<file path="src/rtl/traffic_pkg.sv">
// Shared phase codes, lamp encodings and phase-duration lookup for the traffic controller.
package traffic_pkg;

  typedef enum logic [2:0] {
    NS_GREEN   = 3'd0,
    NS_YELLOW  = 3'd1,
    ALL_RED_1  = 3'd2,
    EW_GREEN   = 3'd3,
    EW_YELLOW  = 3'd4,
    ALL_RED_2  = 3'd5,
    PED_WALK   = 3'd6,
    PH_ILLEGAL = 3'd7
  } phase_e;

  localparam logic [2:0] LIGHT_RED = 3'b100;
  localparam logic [2:0] LIGHT_YEL = 3'b010;
  localparam logic [2:0] LIGHT_GRN = 3'b001;

  // Counter load value for a phase: duration minus one, with a zero duration treated as one.
  function automatic int unsigned phase_dur_m1(phase_e p, int unsigned green,
                                               int unsigned yellow, int unsigned allred,
                                               int unsigned walk);
    int unsigned d;
    case (p)
      NS_GREEN, EW_GREEN:   d = green;
      NS_YELLOW, EW_YELLOW: d = yellow;
      PED_WALK:             d = walk;
      default:              d = allred;
    endcase
    if (d == 0) d = 1;
    return d - 1;
  endfunction

endpackage

</file>
<file path="src/rtl/traffic_phase_controller_if.sv">
// Tick/request inputs and lamp/phase outputs of the traffic phase controller.
interface traffic_phase_controller_if;
  logic       tick;
  logic       ped_req;
  logic       ped_ack;
  logic       walk;
  logic [2:0] ns_light;
  logic [2:0] ew_light;
  logic [2:0] phase;

  modport master (
    output tick, ped_req,
    input  ped_ack, walk, ns_light, ew_light, phase
  );

  modport slave (
    input  tick, ped_req,
    output ped_ack, walk, ns_light, ew_light, phase
  );
endinterface

</file>
<file path="src/rtl/phase_timer.sv">
// Down-counter timing one phase in ticks; expire fires on the tick that finds the count at zero.
module phase_timer #(
  parameter int unsigned          CNT_W   = 8,
  parameter logic [CNT_W-1:0]     RST_VAL = '0
) (
  input  logic             clk,
  input  logic             reset,
  input  logic             load,
  input  logic [CNT_W-1:0] load_val,
  input  logic             tick,
  output logic             expire
);

  logic [CNT_W-1:0] count_q;

  always_ff @(posedge clk or posedge reset) begin
    if (reset) begin
      count_q <= RST_VAL;
    end else if (load) begin
      count_q <= load_val;
    end else if (tick && (count_q != '0)) begin
      count_q <= count_q - CNT_W'(1);
    end
  end

  assign expire = tick && (count_q == '0);

endmodule

</file>
<file path="src/rtl/traffic_phase_controller.sv">
// Intersection phase sequencer driven by the divider tick; pedestrian walk phase exists only
// when TRAFFIC_PED_EN is defined.
module traffic_phase_controller
  import traffic_pkg::*;
#(
  parameter int unsigned GREEN_TICKS  = 10,
  parameter int unsigned YELLOW_TICKS = 3,
  parameter int unsigned ALLRED_TICKS = 1,
  parameter int unsigned WALK_TICKS   = 5,
  parameter int unsigned CNT_W        = 8
) (
  input logic                        clk,
  input logic                        reset,
  traffic_phase_controller_if.slave  bus
);

  localparam logic [CNT_W-1:0] RST_CNT =
    CNT_W'(phase_dur_m1(ALL_RED_2, GREEN_TICKS, YELLOW_TICKS, ALLRED_TICKS, WALK_TICKS));

  phase_e           phase_q, phase_d;
  logic             expire;
  logic             load;
  logic [CNT_W-1:0] load_val;
  logic [2:0]       ns_light, ew_light;

`ifdef TRAFFIC_PED_EN
  logic ped_pending_q, ped_pending_d;
  logic next_ew_q, next_ew_d;
  logic ped_ack_q, ped_ack_d;
`endif

  phase_timer #(
    .CNT_W   (CNT_W),
    .RST_VAL (RST_CNT)
  ) u_phase_timer (
    .clk      (clk),
    .reset    (reset),
    .load     (load),
    .load_val (load_val),
    .tick     (bus.tick),
    .expire   (expire)
  );

  always_comb begin
    phase_d = phase_q;
`ifdef TRAFFIC_PED_EN
    ped_pending_d = ped_pending_q | bus.ped_req;
    next_ew_d     = next_ew_q;
    ped_ack_d     = 1'b0;
`endif
    case (phase_q)
      NS_GREEN:  if (expire) phase_d = NS_YELLOW;
      NS_YELLOW: if (expire) phase_d = ALL_RED_1;
      ALL_RED_1: if (expire) phase_d = EW_GREEN;
      EW_GREEN:  if (expire) phase_d = EW_YELLOW;
      EW_YELLOW: if (expire) phase_d = ALL_RED_2;
      ALL_RED_2: if (expire) phase_d = NS_GREEN;
`ifdef TRAFFIC_PED_EN
      PED_WALK:  if (expire) phase_d = next_ew_q ? EW_GREEN : NS_GREEN;
`endif
      default:   phase_d = ALL_RED_2;
    endcase
`ifdef TRAFFIC_PED_EN
    // A request arriving in the expiry cycle itself still diverts into the walk, and is
    // absorbed there rather than re-latched.
    if (expire && ped_pending_d && (phase_q == ALL_RED_1 || phase_q == ALL_RED_2)) begin
      next_ew_d     = (phase_q == ALL_RED_1);
      phase_d       = PED_WALK;
      ped_pending_d = 1'b0;
      ped_ack_d     = 1'b1;
    end
`endif
    load     = (phase_d != phase_q);
    load_val = CNT_W'(phase_dur_m1(phase_d, GREEN_TICKS, YELLOW_TICKS, ALLRED_TICKS,
                                   WALK_TICKS));
  end

  always_ff @(posedge clk or posedge reset) begin
    if (reset) begin
      phase_q       <= ALL_RED_2;
`ifdef TRAFFIC_PED_EN
      ped_pending_q <= 1'b0;
      next_ew_q     <= 1'b0;
      ped_ack_q     <= 1'b0;
`endif
    end else begin
      phase_q       <= phase_d;
`ifdef TRAFFIC_PED_EN
      ped_pending_q <= ped_pending_d;
      next_ew_q     <= next_ew_d;
      ped_ack_q     <= ped_ack_d;
`endif
    end
  end

  always_comb begin
    ns_light = LIGHT_RED;
    ew_light = LIGHT_RED;
    case (phase_q)
      NS_GREEN:  ns_light = LIGHT_GRN;
      NS_YELLOW: ns_light = LIGHT_YEL;
      EW_GREEN:  ew_light = LIGHT_GRN;
      EW_YELLOW: ew_light = LIGHT_YEL;
      default:   ;
    endcase
  end

  assign bus.ns_light = ns_light;
  assign bus.ew_light = ew_light;
  assign bus.phase    = phase_q;

`ifdef TRAFFIC_PED_EN
  assign bus.walk    = (phase_q == PED_WALK);
  assign bus.ped_ack = ped_ack_q;
`else
  logic unused_ped_req;
  assign unused_ped_req = bus.ped_req;
  assign bus.walk       = 1'b0;
  assign bus.ped_ack    = 1'b0;
`endif

endmodule

</file>
<file path="src/flat_wrapper.sv">
// flat-port wrapper written by rule: the top's interface ports become plain ports
module traffic_phase_controller_flat import traffic_pkg::*;
#(
  parameter int unsigned GREEN_TICKS  = 10,
  parameter int unsigned YELLOW_TICKS = 3,
  parameter int unsigned ALLRED_TICKS = 1,
  parameter int unsigned WALK_TICKS   = 5,
  parameter int unsigned CNT_W        = 8
)
  (clk, reset, bus_tick, bus_ped_req, bus_ped_ack, bus_walk, bus_ns_light, bus_ew_light, bus_phase);
  traffic_phase_controller_if bus_i ();
  input logic clk;
  input logic reset;
  input wire logic [$bits(bus_i.tick)-1:0] bus_tick;
  input wire logic [$bits(bus_i.ped_req)-1:0] bus_ped_req;
  output wire logic [$bits(bus_i.ped_ack)-1:0] bus_ped_ack;
  output wire logic [$bits(bus_i.walk)-1:0] bus_walk;
  output wire logic [$bits(bus_i.ns_light)-1:0] bus_ns_light;
  output wire logic [$bits(bus_i.ew_light)-1:0] bus_ew_light;
  output wire logic [$bits(bus_i.phase)-1:0] bus_phase;
  assign bus_i.tick = bus_tick;
  assign bus_i.ped_req = bus_ped_req;
  assign bus_ped_ack = bus_i.ped_ack;
  assign bus_walk = bus_i.walk;
  assign bus_ns_light = bus_i.ns_light;
  assign bus_ew_light = bus_i.ew_light;
  assign bus_phase = bus_i.phase;
  traffic_phase_controller #(.GREEN_TICKS(GREEN_TICKS), .YELLOW_TICKS(YELLOW_TICKS), .ALLRED_TICKS(ALLRED_TICKS), .WALK_TICKS(WALK_TICKS), .CNT_W(CNT_W)) u_core (.clk(clk), .reset(reset), .bus(bus_i));
endmodule
</file>
<file path="config.mk">
export PLATFORM = ihp-sg13g2
export DESIGN_NAME = traffic_phase_controller_flat
export DESIGN_NICKNAME = d
export VERILOG_FILES = /design/src/rtl/traffic_pkg.sv /design/src/rtl/traffic_phase_controller_if.sv /design/src/rtl/phase_timer.sv /design/src/rtl/traffic_phase_controller.sv /design/src/flat_wrapper.sv
export SDC_FILE = /design/constraint.sdc
export NUM_CORES = 1
export LEC_CHECK = 0
export BUFFER_PORTS_ARGS = -buffer_cell sg13g2_buf_4
export CORE_AREA = 20 20 83 86
export DETAILED_ROUTE_END_ITERATION = 7
export DIE_AREA = 0 0 103 106
export GPL_ROUTABILITY_DRIVEN = 0
export PLACE_DENSITY = 0.46
export SLEW_MARGIN = 20
export SYNTH_ARGS = -nofsm -noshare
export SYNTH_HDL_FRONTEND = slang
export SYNTH_SLANG_ARGS = --single-unit
</file>
<file path="constraint.sdc">
create_clock -name clk -period 1.4 [get_ports clk]
set_clock_uncertainty 0.15 [all_clocks]
set_input_delay 0.14 -clock clk [delete_from_list [all_inputs] [get_ports clk]]
set_output_delay 0.14 -clock clk [all_outputs]
set_load 0.03 [all_outputs]
</file>
-- Word-level counts from Yosys, hierarchy flattened
Cells that the tools add are included.
- memory bits (writable): 0
- bits in latches: 0
- memory bits (read-only): 0
- word-level logic and storage cells: 37
- output and inout port bits: 11
- memories kept: 0
- register bits: 11
- div/mod/pow operators: 0
- equal/unequal tests: 10
- bitwise operators: 0
- add/subtract/negate cells: 2
- shifts and indexed selects: 0
- $mul: 0
- mux-type cells: 13
- reductions and logical operators: 10
- $lt $le $gt $ge: 0
- operators with widths (cell ; number):
    32-bit logical NOT ; 1
    3-bit two-way mux ; 6
    3-bit one-hot mux with 6 select lines ; 1
    8-bit two-way mux ; 2
    3-bit == test, second input constant ; 4
    3-bit one-hot mux with 2 select lines ; 2
    4-bit one-hot mux with 3 select lines ; 1
    3-bit by 2-bit == test with 1-bit output, second input constant ; 3
    8-bit logical NOT ; 1
    8-bit nonzero test ; 1
    8-bit by 1-bit subtractor with 8-bit output, second input constant ; 1
    3-bit by 1-bit == test with 1-bit output, second input constant ; 2
    3-bit logical NOT ; 2
    4-bit by 1-bit subtractor with 5-bit output, second input constant ; 1
    4-bit two-way mux ; 1
    2-bit OR reduction ; 2
    3-bit != test ; 1
    1-bit logical AND ; 2
    2-bit nonzero test ; 1

-- Longest topological paths before layout
Gate-level depths: netlist (run 1).
- depth after elaboration: 11
- mapped depth: 4

-- Cells and area by module
Synthesis (run 1) repeated with hierarchy kept, for this count alone.
- cells, all modules: 91
- area total of the unflattened synthesis: 1355.2 µm²
- modules (own cells, without submodules) (module ; instances ; area each (µm²) ; seq. area each (µm²) ; cells an instance):
    phase_timer ; 1 ; 859.9 ; 391.9 ; 54
    traffic_phase_controller ; 1 ; 495.3 ; 147.0 ; 37

-- Worst setup path before layout (run 1)
No wires, ideal clock.
- path type: reg-to-output
- from: register u_core.phase_q[2] (netlist: u_core.bus.phase[2])
- to: output port bus_ew_light[2]
- required time: 1110 ps
- path slack: 68 ps
- cell stages (with the launch flop): 4
- arrival time: 1042 ps
- path through: dfrbpq_1 inv_1 nor3_1 nor2_1
- longest elaborated chain between the ends: 2
- elaborated cells between the ends (all ways): 3
- those cells by class: 2 x eq/ne; 1 x mux
- RTL lines (item ; RTL line ; text):
    from (decl) ; traffic_phase_controller.sv:20 ; phase_e phase_q, phase_d;
    from (signal assigned) ; traffic_phase_controller.sv:87 ; phase_q <= phase_d;
    3-bit == test or 3-bit by 2-bit == test with 1-bit output (tied branches) ; traffic_phase_controller.sv:99 ; case (phase_q)
    3-bit one-hot mux with 2 select lines * ; traffic_phase_controller.sv:99 ;
    to (decl) ; flat_wrapper.sv:19 ; output wire logic [$bits(bus_i.ew_light)-1:0] bus_ew_light;
Mark *: on every way between the ends. The rest lies on a longest branch, timed or not.

-- Worst setup path after layout (run 1)
- from: register u_core.u_phase_timer.count_q[4]
- to: register u_core.phase_q[2] (netlist: u_core.bus.phase[2])
- longest elaborated chain between the ends: 4
- elaborated cells between the ends (all ways): 9
- those cells by class: 7 x mux; 2 x reduce/logical
- RTL lines (item ; RTL line ; text):
    from (decl) ; phase_timer.sv:14 ; logic [CNT_W-1:0] count_q;
    from (signal assigned) ; phase_timer.sv:20 ; count_q <= load_val;
    from (signal assigned) ; phase_timer.sv:22 ; count_q <= count_q - CNT_W'(1);
    8-bit logical NOT * ; phase_timer.sv:26 ; assign expire = tick && (count_q == '0);
    1-bit logical AND * ; phase_timer.sv:26 ;
    3-bit two-way mux, or another cell as far along ; traffic_phase_controller.sv:57 ; ALL_RED_2: if (expire) phase_d = NS_GREEN;
    3-bit one-hot mux with 6 select lines * ; traffic_phase_controller.sv:51 ; case (phase_q)
Marks and branches as above.
A chain may end at the register's enable or synchronous reset.

==> results of run 1 <==
[per-stage QoR]
stage / hold slack, ns / total power, mW
final: 0.0159 / 1.18
after global routing: 0.00316 / 1.25
after CTS: 0.0142 / 1.19
after detailed placement: 0.135 / 1.08
after global placement: 0.144 / 1.08
after floorplan: 0.103 / 0.926
[logic make-up after synthesis]
kind of cell	Yosys count
flip-flops	11
XOR/XNOR	4
other	1
AND/OR/NAND/NOR	37
AO/OA/AOI/OAI	10
multiplexers	2
buffers and inverters	9
[layout make-up]
type	instances	area (sq um)	share of cell area (%)
sequential	11	539	40.0
inverter	7	38.1	2.83
timing repair buffer	15	189	14.0
clock inverter	1	5.44	0.404
tie	2	14.5	1.08
clock buffer	3	27.2	2.02
multi-input combinational	53	533	39.6
[registers in the layout, summed over array words and instances, names as in the netlist]
| register | count |
|---|---|
| u_core.u_phase_timer.count_q | 8 |
| u_core.bus.phase | 3 |
[critical path, delay by kind of cell (launching register included)]
family        cells  cell delay (ns)
mux               1             0.20
flops             1             0.23
simple gates      3             0.56
[per-layer routing]
| layer | up-vias | wire [um] | GRT usage [%] | share of wire (%) |
|---|---|---|---|---|
| Metal5 | - | 0 | 0 | 0 |
| Metal4 | 0 | 10 | 0 | 0.49 |
| Metal3 | 2 | 945 | 4.51 | 46 |
| Metal2 | 228 | 1090 | 7.40 | 53 |
| Metal1 | 293 | - | - | - |
[power by group through the flow]
stage / Sequential, mW / Combinational (mW) / Clock, mW
2_1_floorplan: 0.658 / 0.267 / 0
3_3_place_gp: 0.684 / 0.396 / 0
3_5_place_dp: 0.683 / 0.394 / 0
4_1_cts: 0.676 / 0.398 / 0.115
5_1_grt: 0.690 / 0.434 / 0.123
6_report: 0.676 / 0.394 / 0.110
[worst min path at each step]
stage,from,endpoint,slack (ns),depth (start not counted)
floorplan,bus_tick,u_core.u_phase_timer.count_q[0]$_DFFE_PP0P_,0.10,2
global placement,u_core.u_phase_timer.count_q[7]$_DFFE_PP0P_,u_core.u_phase_timer.count_q[7]$_DFFE_PP0P_,0.14,2
detailed placement,u_core.u_phase_timer.count_q[7]$_DFFE_PP0P_,u_core.u_phase_timer.count_q[7]$_DFFE_PP0P_,0.13,2
CTS,bus_tick,u_core.u_phase_timer.count_q[0]$_DFFE_PP0P_,0.01,3
global route,bus_tick,u_core.u_phase_timer.count_q[0]$_DFFE_PP0P_,0.003,3
finish,bus_tick,u_core.u_phase_timer.count_q[0]$_DFFE_PP0P_,0.02,3
[placed cells by master, fill, tap and decap left out]
| master | Yosys | layout |
|---|---|---|
| sg13g2_mux2_1 | 2 | 2 |
| sg13g2_nor2_1 | 11 | 11 |
| sg13g2_a21oi_1 | 3 | 3 |
| sg13g2_a221oi_1 | 1 | 1 |
| sg13g2_nor2b_1 | 2 | 2 |
| sg13g2_buf_1 | 2 | 4 |
| sg13g2_o21ai_1 | 5 | 5 |
| sg13g2_dfrbpq_1 | 11 | 11 |
| sg13g2_xnor2_1 | 2 | 2 |
| sg13g2_nand2b_1 | 2 | 2 |
| sg13g2_buf_4 | 0 | 11 |
| sg13g2_nor2b_2 | 1 | 1 |
| sg13g2_tielo | 1 | 2 |
| sg13g2_nand4_1 | 1 | 1 |
| sg13g2_a22oi_1 | 1 | 1 |
| sg13g2_and2_1 | 3 | 3 |
| sg13g2_nand2_1 | 2 | 2 |
| sg13g2_or3_1 | 1 | 1 |
| sg13g2_xor2_1 | 2 | 2 |
| sg13g2_nor3_1 | 6 | 6 |
| sg13g2_inv_1 | 7 | 8 |
| sg13g2_nor4_2 | 1 | 1 |
| sg13g2_nor4_1 | 4 | 4 |
| sg13g2_buf_2 | 0 | 3 |
| sg13g2_or2_1 | 3 | 3 |
==> impl_metrics.sql, run 1 <==
INSERT INTO impl_metrics (metric_group, metric, value, unit) VALUES
('outcome', 'status', 'finished, final reports clean', ''),
('clock_tree', 'cts.path.max_buffers', '2', ''),
('synth', 'synth_seq_area_share', '47.6', '%'),
('setup_path', 'crit_path_end', 'u_core.bus.phase[2]$_DFF_PP1_', ''),
('clock_tree', 'cts_repair_resize_count', '0', ''),
('power', 'power.switching', '371', 'uW'),
('clock_tree', 'cts_setup_buffers', '0', ''),
('synth', 'synth_top_area_share', '47.6', '%'),
('setup_path', 'setup.worst_path.start', 'u_core.u_phase_timer.count_q[4]$_DFFE_PP0P_', ''),
('setup_path', 'worstPathArrival', '1.15', 'ns'),
('timing', 'rsz_0062_raised_after_global_routing', 'no', ''),
('timing', 'tightestPinTransition', '0.261', 'ns'),
('synth', 'syn_inst', '74', ''),
('power', 'max-vdd-ir-drop', '0.00492', 'V'),
('timing', 'timing.final.setup_violations', '0', ''),
('clock_tree', 'clock_latency', '0.16', 'ns'),
('setup_path', 'critical_path_maximum_fanout', '4', ''),
('timing', 'clock.fmax', '0.805', 'GHz'),
('final_layout', 'fin_cells', '92', ''),
('synth', 'post_synth_main_area_contributors', 'sg13g2_dfrbpq_1 (48%), sg13g2_nor2_1 (7.1%), sg13g2_nor3_1 (4.8%)', ''),
('synth', 'post_synth_mux_area_share', '3.21', '%'),
('timing', 'final.min_clock_period', '1.24', 'ns'),
('synth', 'synthDominantAreaCellType', 'sg13g2_dfrbpq_1', ''),
('final_layout', 'finish.net_count', '97', ''),
('clock_tree', 'h_tree_level_count', '1', ''),
('synth', 'synth_comb_area_leader', 'simple AND/OR/NAND/NOR gates', ''),
('grt', 'grt_pass1_wl', '3.36', 'mm'),
('placement', 'post-place-ws', '0.170', 'ns'),
('die', 'pin_count', '15', ''),
('setup_path', 'worst_setup_path_end_kind', 'flip-flop', ''),
('power', 'p_int', '809', 'uW'),
('clock_tree', 'cts-buffers-inserted', '3', ''),
('setup_path', 'path_cells', 'nor4_2 -> nand2_1 -> nor3_1 -> mux2_1', ''),
('synth', 'synth_cell_types', '23', ''),
('drt', 'drt-total-wl', '2.04', 'mm'),
('drt', 'initialDrtViolationCount', '39', ''),
('die', 'rows', '16', ''),
('drt', 'drt-wirelength-per-cell', '22.2', 'um'),
('grt', 'gr-total-overflow', '0', ''),
('die', 'n_tap_cell', '0', ''),
('die', 'width_of_the_die', '103', 'um'),
('grt', 'grt_max_degree', '9', ''),
('final_layout', 'post-route-cell-area', '1350', 'sq um'),
('setup_path', 'crit_slowest_cell', 'sg13g2_dfrbpq_1', ''),
('timing', 'timing_max_transition_violations_final', '0', ''),
('die', 'vertical_extent_of_the_die', '106', 'um'),
('drt', 'drc', '0', ''),
('clock_tree', 'cts.root.buffer_cell', 'sg13g2_buf_2', ''),
('hold_path', 'worst_hold_check_path_type', 'in -> reg', ''),
('setup_path', 'reg2reg_to', 'u_core.bus.phase[2]$_DFF_PP1_', ''),
('setup_path', 'critical_path_start_end_classification', 'reg -> reg', ''),
('synth', 'seq_cells_post_synth', '11', ''),
('timing', 'layout_worst_path_cycle_share', '88.8', '%'),
('setup_path', 'worst_r2r_path_depth', '4', ''),
('grt', 'groute.usage.overall', '2.87', '%'),
('synth', 'synth_compound_area_share', '8.65', '%'),
('timing', 'pins_over_their_fanout_limit', '0', ''),
('timing', 'final-hold-violation-count', '0', ''),
('placement', 'detailed_place_hpwl', '1.63', 'mm'),
('setup_path', 'critical_path.max_stage_delay', '0.23', 'ns'),
('drt', 'first_pass_iters', '3', ''),
('power', 'clkPwrFrac', '9.3', '%'),
('synth', 'synth_xor_area_share', '5.13', '%'),
('clock_tree', 'cts.sinks', '11', ''),
('final_layout', 'layout-drive-gt1-share', '17.4', '%'),
('power', 'leakage', '155', 'nW'),
('clock_tree', 'cts.clk_slew.worst_paths', '0.07', 'ns'),
('grt', 'grt_pass1_vias', '525', ''),
('drt', 'antenna_left', '0', ''),
('drt', 'num_vias', '523', ''),
('setup_path', 'regToRegStartpoint', 'u_core.u_phase_timer.count_q[4]$_DFFE_PP0P_', '');
Power figures use the tool's default switching activity.
==> run 2: changes to the inputs <==
BUFFER_PORTS_ARGS = unset   (was -buffer_cell sg13g2_buf_4)
DONT_BUFFER_PORTS = 1   (was unset)
PLACE_DENSITY = 0.41   (was 0.46)
==> run 2 against run 1 <==
Against the previous run: global-route usage is essentially flat; clock power hardly changed; utilization shrank 2.1 points; via count up 4.4%; die area stayed put; cell area is 5.8% lower; largest cell class unchanged; non-clock buffer count down 2; clock-buffer cell count stayed put; sequential share of layout area rose by 2.5 points; register-to-register slack improved by 0.02 ns.
==> impl_metrics.sql, run 2 (same netlist as run 1, synthesis figures left out) <==
INSERT INTO impl_metrics (metric_group, metric, value, unit) VALUES
('grt', 'grt_pass1_vias', '548', ''),
('grt', 'groute.usage.overall', '2.88', '%'),
('die', 'core', '3770', 'sq um'),
('timing', 'tightestPinTransition', '0.267', 'ns'),
('final_layout', 'syn2layout_area_growth', '12.0', '%'),
('hold_path', 'worst_hold_check_path_type', 'in -> reg', ''),
('final_layout', 'finish.net_count', '95', ''),
('clock_tree', 'cts.root.buffer_cell', 'sg13g2_buf_2', ''),
('setup_path', 'timing.reg2reg.setup_slack', '0.18', 'ns'),
('final_layout', 'antenna_cells', '0', ''),
('drt', 'first_pass_iters', '4', ''),
('die', 'vertical_extent_of_the_die', '106', 'um'),
('grt', 'antenna_found_initial', '0', ''),
('drt', 'num_vias', '546', ''),
('timing', 'tns', '0', 'ns'),
('clock_tree', 'cts_repair_resize_count', '0', ''),
('power', 'power', '1.14', 'mW'),
('final_layout', 'layout-drive-gt1-share', '6.67', '%'),
('timing', 'final.min_clock_period', '1.25', 'ns'),
('clock_tree', 'cts-buffers-inserted', '3', ''),
('drt', 'drc', '0', ''),
('drt', 'wl_metal3', '976', 'um'),
('clock_tree', 'clock_latency', '0.16', 'ns'),
('hold_path', 'hold_path_depth', '3', ''),
('setup_path', 'reg2reg_to', 'u_core.bus.phase[2]$_DFF_PP1_', ''),
('setup_path', 'critical_path_start_end_classification', 'reg -> out', ''),
('drt', 'drt-wirelength-per-cell', '23.0', 'um'),
('die', 'rows', '16', ''),
('placement', 'detailed_place_hpwl', '1.61', 'mm'),
('setup_path', 'worst_r2r_path_depth', '4', ''),
('hold_path', 'min_delay_worst_endpoint', 'u_core.u_phase_timer.count_q[2]$_DFFE_PP0P_', ''),
('outcome', 'status', 'finished, final reports clean', ''),
('clock_tree', 'cts.sinks', '11', ''),
('clock_tree', 'h_tree_level_count', '1', ''),
('setup_path', 'regToRegStartpoint', 'u_core.u_phase_timer.count_q[4]$_DFFE_PP0P_', ''),
('drt', 'antenna_left', '0', ''),
('setup_path', 'cp_data_required_time', '1.11', 'ns'),
('final_layout', 'final_cell_mix', 'sg13g2_nor2_1 (11), sg13g2_buf_1 (11), sg13g2_dfrbpq_1 (11), sg13g2_inv_1 (8), sg13g2_nor3_1 (6)', ''),
('drt', 'metal4_length', '25', 'um'),
('clock_tree', 'cts.clk_slew.worst_paths', '0.07', 'ns'),
('die', 'width_of_the_die', '103', 'um'),
('timing', 'timing_max_transition_violations_final', '0', ''),
('timing', 'finalWorstSetupSlack', '0.146', 'ns'),
('setup_path', 'worstPathArrival', '0.96', 'ns'),
('die', 'n_tap_cell', '0', ''),
('job', 'cap_viol_max_count', '0', ''),
('drt', 'initialDrtViolationCount', '37', ''),
('setup_path', 'worst_setup_path_end_kind', 'output pin', ''),
('timing', 'rsz_0062_raised_after_global_routing', 'no', ''),
('timing', 'pins_over_their_fanout_limit', '0', ''),
('setup_path', 'startpoint_type', 'flip-flop', ''),
('setup_path', 'critical_path_maximum_fanout', '7', ''),
('die', 'dieArea', '10900', 'sq um'),
('die', 'pin_count', '15', ''),
('placement', 'placement.io_buffers', '0', ''),
('drt', 'post_drt_via_cell_ratio', '6.07', ''),
('grt', 'grt_pass1_wl', '3.39', 'mm'),
('timing', 'max_slew_margin', '89.4', '%'),
('placement', 'post-place-ws', '0.162', 'ns'),
('timing', 'timing.final.setup_violations', '0', ''),
('hold_path', 'worstHoldStart', 'bus_tick', ''),
('final_layout', 'register_with_the_highest_flop_count', 'u_core.u_phase_timer.count_q', ''),
('clock_tree', 'cts_tree', 'done', ''),
('power', 'leakage', '156', 'nW'),
('drt', 'drt-total-wl', '2.07', 'mm'),
('timing', 'final-hold-violation-count', '0', ''),
('clock_tree', 'cts_setup_buffers', '0', ''),
('clock_tree', 'cts.path.max_buffers', '2', ''),
('die', 'floorplan.initialDensity', '30.0', '%'),
('timing', 'layout_worst_path_cycle_share', '89.6', '%'),
('clock_tree', 'postCtsHoldBufs', '1', ''),
('grt', 'gr-total-overflow', '0', ''),
('power', 'cellPowerDensity', '899', 'nW/um^2'),
('timing', 'clock.fmax', '0.798', 'GHz'),
('grt', 'grt_max_degree', '9', ''),
('drt', 'metal2_length', '1.07', 'mm'),
('power', 'max-vdd-ir-drop', '0.00222', 'V'),
('final_layout', 'flip_flop_count_of_the_largest_register_all_copies_and_words_added', '8', '');
## run 2: cell types whose count changed in the layout (fill, tap and decap cells not counted)
cell                  delta
sg13g2_buf_1             +7
sg13g2_dlygate4sd3_1     +1
sg13g2_buf_4            -10
## run 2: metal layers
| layer | share of wire [%] | up-vias | global-route usage, % |
|---|---|---|---|
| Metal1 | - | 287 | - |
| Metal2 | 52 | 252 | 7.31 |
| Metal3 | 47 | 7 | 4.61 |
| Metal4 | 1.2 | 0 | 0 |
| Metal5 | 0 | - | 0 |
## run 2: power breakdown
group	total, mW	internal [mW]	switching [mW]
Clock	0.111	0.0450	0.0661
Combinational	0.355	0.141	0.214
Sequential	0.674	0.587	0.0869
## run 2: layout make-up
type / count / area (sq um)
clock buffers: 3 / 27.2
clock inverters: 1 / 5.44
fillers: 271 / 2510
inverters: 7 / 38.1
multi-input cells: 53 / 533
flip-flops and latches: 11 / 539
tie cells: 2 / 14.5
repair buffers: 13 / 111
## run 2: how the worst max path moves through the flow
stage / start / slack, ns / endpoint
4_1_cts: u_core.bus.phase[1]$_DFF_PP0_ / 0.13 / bus_ew_light[1]
3_5_place_dp: u_core.u_phase_timer.count_q[3]$_DFFE_PP0P_ / 0.16 / u_core.bus.phase[2]$_DFF_PP1_
2_1_floorplan: u_core.bus.phase[2]$_DFF_PP1_ / 0.07 / bus_ew_light[2]
5_1_grt: u_core.bus.phase[2]$_DFF_PP1_ / 0.01 / bus_ns_light[0]
6_report: u_core.bus.phase[1]$_DFF_PP0_ / 0.15 / bus_ew_light[1]
3_3_place_gp: u_core.u_phase_timer.count_q[4]$_DFFE_PP0P_ / 0.18 / u_core.bus.phase[2]$_DFF_PP1_
## run 2: stage by stage
stage	hold slack (ns)	instance area, sq um	instances	util [%]
final	0.0573	1270	90	33.6
after global placement	0.112	1220	85	32.3
after CTS	0.0464	1270	90	33.6
after detailed placement	0.114	1220	85	32.3
after floorplan	0.103	1140	75	-
after global routing	0.0590	1270	90	33.6
## run 2: critical path: stages, from the launching register on
cell	delay, ns
sg13g2_dfrbpq_1	0.25
sg13g2_buf_1	0.18
sg13g2_nor3_1	0.18
sg13g2_buf_1	0.19
==> run 3: changes to the inputs <==
PLACE_DENSITY = 0.47   (was 0.41)
SETUP_SLACK_MARGIN = 0.4   (was unset)
SYNTH_HIERARCHICAL = 1   (was unset)
==> run 3 against run 2 <==
Against the previous run: the run now ends with negative setup slack unresolved; final cell count increased by 43%; critical path depth up 5; synthesized area rose by 20%; setup slack worse by 0.16 ns; die area unchanged; highest routed layer unchanged.
==> impl_metrics.sql, run 3 <==
INSERT INTO impl_metrics (metric_group, metric, value, unit) VALUES
('outcome', 'status', 'finished, violations left', ''),
('outcome', 'violations', 'negative setup slack', ''),
('power', 'power.share.switching', '32.1', '%'),
('synth', 'synth_xor_area_share', '3.21', '%'),
('final_layout', 'post-route-cell-area', '1830', 'sq um'),
('timing', 'timing.final.setup_violations', '1', ''),
('clock_tree', 'cts.sinks', '11', ''),
('timing', 'rsz_0062_raised_after_global_routing', 'yes', ''),
('clock_tree', 'cts-buffers-inserted', '3', ''),
('setup_path', 'cp_data_required_time', '1.31', 'ns'),
('drt', 'num_vias', '676', ''),
('timing', 'tightestPinTransition', '0.229', 'ns'),
('placement', 'place_area', '1560', 'sq um'),
('synth', 'synth.cells.most_frequent', 'sg13g2_dfrbpq_1 (11), sg13g2_nor2_1 (9), sg13g2_o21ai_1 (9)', ''),
('synth', 'seq_cells_post_synth', '11', ''),
('die', 'dieArea', '10900', 'sq um'),
('power', 'pwr-share-seq', '43.3', '%'),
('drt', 'first_pass_iters', '4', ''),
('timing', 'max_slew_margin', '90.9', '%'),
('power', 'p_int', '1.06', 'mW'),
('die', 'width_of_the_die', '103', 'um'),
('timing', 'final-hold-violation-count', '0', ''),
('grt', 'gr-total-overflow', '0', ''),
('grt', 'grt_pass1_wl', '4.13', 'mm'),
('power', 'power.switching', '502', 'uW'),
('clock_tree', 'clock_latency', '0.17', 'ns'),
('drt', 'drc', '0', ''),
('power', 'clkPwrFrac', '7.1', '%'),
('synth', 'synth_compound_area_share', '13.2', '%'),
('synth', 'synth_top_area_share', '39.8', '%'),
('placement', 'detailed_place_hpwl', '1.84', 'mm'),
('setup_path', 'critical_path_maximum_fanout', '4', ''),
('drt', 'post_drt_via_cell_ratio', '5.24', ''),
('setup_path', 'startpoint_type', 'flip-flop', ''),
('clock_tree', 'cts.clk_slew.worst_paths', '0.07', 'ns'),
('drt', 'initialDrtViolationCount', '37', ''),
('die', 'vertical_extent_of_the_die', '106', 'um'),
('synth', 'synthDominantAreaCellType', 'sg13g2_dfrbpq_1', ''),
('grt', 'antenna_found_initial', '0', ''),
('setup_path', 'critical_path_start_end_classification', 'reg -> reg', ''),
('final_layout', 'layout.filler_cells', '239', ''),
('timing', 'hold_slack', '0.145', 'ns'),
('drt', 'antenna_left', '0', ''),
('die', 'floorplan.initialDensity', '35.9', '%'),
('synth', 'number_of_synthesis_warnings', '5', ''),
('clock_tree', 'cts.path.max_buffers', '2', ''),
('grt', 'groute.usage.overall', '3.51', '%'),
('final_layout', 'finish.net_count', '134', ''),
('final_layout', 'final_cell_mix', 'sg13g2_buf_1 (16), sg13g2_inv_1 (9), sg13g2_buf_8 (9), sg13g2_o21ai_1 (9)', ''),
('timing', 'pins_over_their_fanout_limit', '0', ''),
('synth', 'synth_top_flop_cell', 'sg13g2_dfrbpq_1', ''),
('hold_path', 'worst_hold_check_path_type', 'in -> async', ''),
('die', 'rows', '16', ''),
('final_layout', 'layout-drive-gt1-share', '26.4', '%'),
('power', 'power', '1.57', 'mW'),
('final_layout', 'antenna_cells', '0', ''),
('power', 'comb_power_share', '49.7', '%'),
('final_layout', 'flip_flop_count_of_the_largest_register_all_copies_and_words_added', '8', ''),
('synth', 'synth_seq_area_share', '39.8', '%'),
('die', 'pin_count', '15', ''),
('final_layout', 'syn2layout_area_growth', '34.9', '%'),
('setup_path', 'worstPathArrival', '1.32', 'ns'),
('synth', 'synth_cell_types', '23', ''),
('power', 'cellPowerDensity', '856', 'nW/um^2'),
('clock_tree', 'cts.root.buffer_cell', 'sg13g2_buf_2', ''),
('synth', 'yosysMostFrequentCell', 'sg13g2_dfrbpq_1', ''),
('timing', 'clock.fmax', '0.707', 'GHz'),
('die', 'n_tap_cell', '0', ''),
('synth', 'yosys.area_share.simple', '26.9', '%'),
('timing', 'finalWorstSetupSlack', '-0.0137', 'ns'),
('final_layout', 'mostFrequentLayoutCell', 'sg13g2_buf_1', ''),
('die', 'core', '3770', 'sq um'),
('synth', 'post_synth_main_area_contributors', 'sg13g2_dfrbpq_1 (40%), sg13g2_mux2_1 (8.0%), sg13g2_o21ai_1 (6.0%)', ''),
('clock_tree', 'cts_tree', 'done', ''),
('placement', 'placement.io_buffers', '0', ''),
('clock_tree', 'h_tree_level_count', '1', ''),
('timing', 'timing_max_transition_violations_final', '0', ''),
('synth', 'post_synth_mux_area_share', '8.03', '%'),
('timing', 'layout_worst_path_cycle_share', '101', '%'),
('drt', 'drt-wirelength-per-cell', '19.0', 'um'),
('synth', 'syn_inst', '91', ''),
('final_layout', 'register_with_the_highest_flop_count', 'u_core/u_phase_timer/count_q', ''),
('synth', 'syn_area_per_cell', '14.9', 'sq um'),
('power', 'max-vdd-ir-drop', '0.00573', 'V'),
('power', 'leakage', '131', 'nW'),
('timing', 'final.min_clock_period', '1.41', 'ns'),
('synth', 'netlist_area', '1360', 'sq um'),
('grt', 'grt_pass1_vias', '705', ''),
('synth', 'synth_comb_area_leader', 'simple AND/OR/NAND/NOR gates', ''),
('grt', 'grt_max_degree', '9', ''),
('drt', 'drt-total-wl', '2.46', 'mm'),
('setup_path', 'worst_setup_path_end_kind', 'flip-flop', ''),
('job', 'cap_viol_max_count', '0', '');
## run 3: cell count changes after synthesis, sizes merged, moves of 3 or more
cell	change
mux2	+4
o21ai	+4
nand2b	+4
buf	+3
a22oi	+4
nor4	-3
and2	-3
nor2b	+4
nand2	+3
## run 3: path summary, 6_finish.rpt
path	endpoint	from	cells after the start	slack, ns
max reg2reg	u_core/u_phase_timer/count_q[3]$_DFFE_PP0P_	u_core/u_phase_timer/count_q[3]$_DFFE_PP0P_	8	-0.01
max in group asynchronous	u_core/bus.phase[2]$_DFF_PP1_	reset	2	0.70
min	u_core/u_phase_timer/count_q[0]$_DFFE_PP0P_	reset	1	0.14
min in group clk	u_core/u_phase_timer/count_q[2]$_DFFE_PP0P_	bus_tick	5	0.18
max	u_core/u_phase_timer/count_q[3]$_DFFE_PP0P_	u_core/u_phase_timer/count_q[3]$_DFFE_PP0P_	8	-0.01
min reg2reg	u_core/u_phase_timer/count_q[7]$_DFFE_PP0P_	u_core/u_phase_timer/count_q[7]$_DFFE_PP0P_	2	0.21
## run 3: power groups by stage
stage               sequential (mW)  combinational (mW)  clock [mW]
finish                        0.677               0.777       0.111
global route                  0.690               0.846       0.129
CTS                           0.679               0.757       0.117
detailed placement            0.683               0.670           0
global placement              0.683               0.665           0
floorplan                     0.684               0.512           0
## run 3: final cells by class
class / instances / area, sq um / share of cell area (%)
inverter: 8 / 43.5 / 2.38
sequential: 11 / 544 / 29.8
clock buffer: 3 / 27.2 / 1.49
tie: 7 / 50.8 / 2.78
clock inverter: 1 / 5.44 / 0.298
timing repair buffer: 33 / 423 / 23.1
multi-input combinational: 66 / 735 / 40.2
## run 3: per-layer routing
layer | up-vias | GRT usage (%) | wire length [um]
Metal1 | 381 | - | -
Metal2 | 283 | 8.69 | 1310
Metal3 | 12 | 5.76 | 1120
Metal4 | 0 | 0 | 25
Metal5 | - | 0 | 0
## run 3: kinds of logic (layout without fill, tap and decap cells)
kind of cell,after synthesis,in the layout
and+or+nand+nor,39,39
AOI/OAI and AO/OA,18,18
buffers and inverters,13,45
DFF,11,11
muxes,6,6
xor gates and xnor gates,3,3
other,1,7
## run 3: worst max-delay path, stage by stage, from the launching register on
cell and delay, ns:
sg13g2_dfrbpq_1 0.19, sg13g2_or3_2 0.18, sg13g2_or4_1 0.18, sg13g2_nor2b_2 0.10
sg13g2_buf_2 0.11, sg13g2_nor2b_1 0.03, sg13g2_mux2_1 0.11, sg13g2_a21o_1 0.13
sg13g2_mux2_1 0.12
## run 3: timing repair
action | in CTS | in global routing
setup buffers | 3 | 3
hold buffers | 3 | 0
resized for setup | 16 | 8
pin swaps | 3 | 3
endpoints found under the hold margin | 4 | 0
setup endpoints to repair | 17 | 18
## run 3: per-stage QoR
step	setup TNS (ns)	util, %	std cells	worst slack (ns)
final	-0.0137	48.5	129	-0.0137
after global placement	0	41.4	116	0.00784
after detailed placement	0	41.4	116	0.00835
after floorplan	0	-	97	0.00587
after CTS	-0.0124	46.7	126	-0.0124
after global routing	-0.259	48.5	129	-0.0835
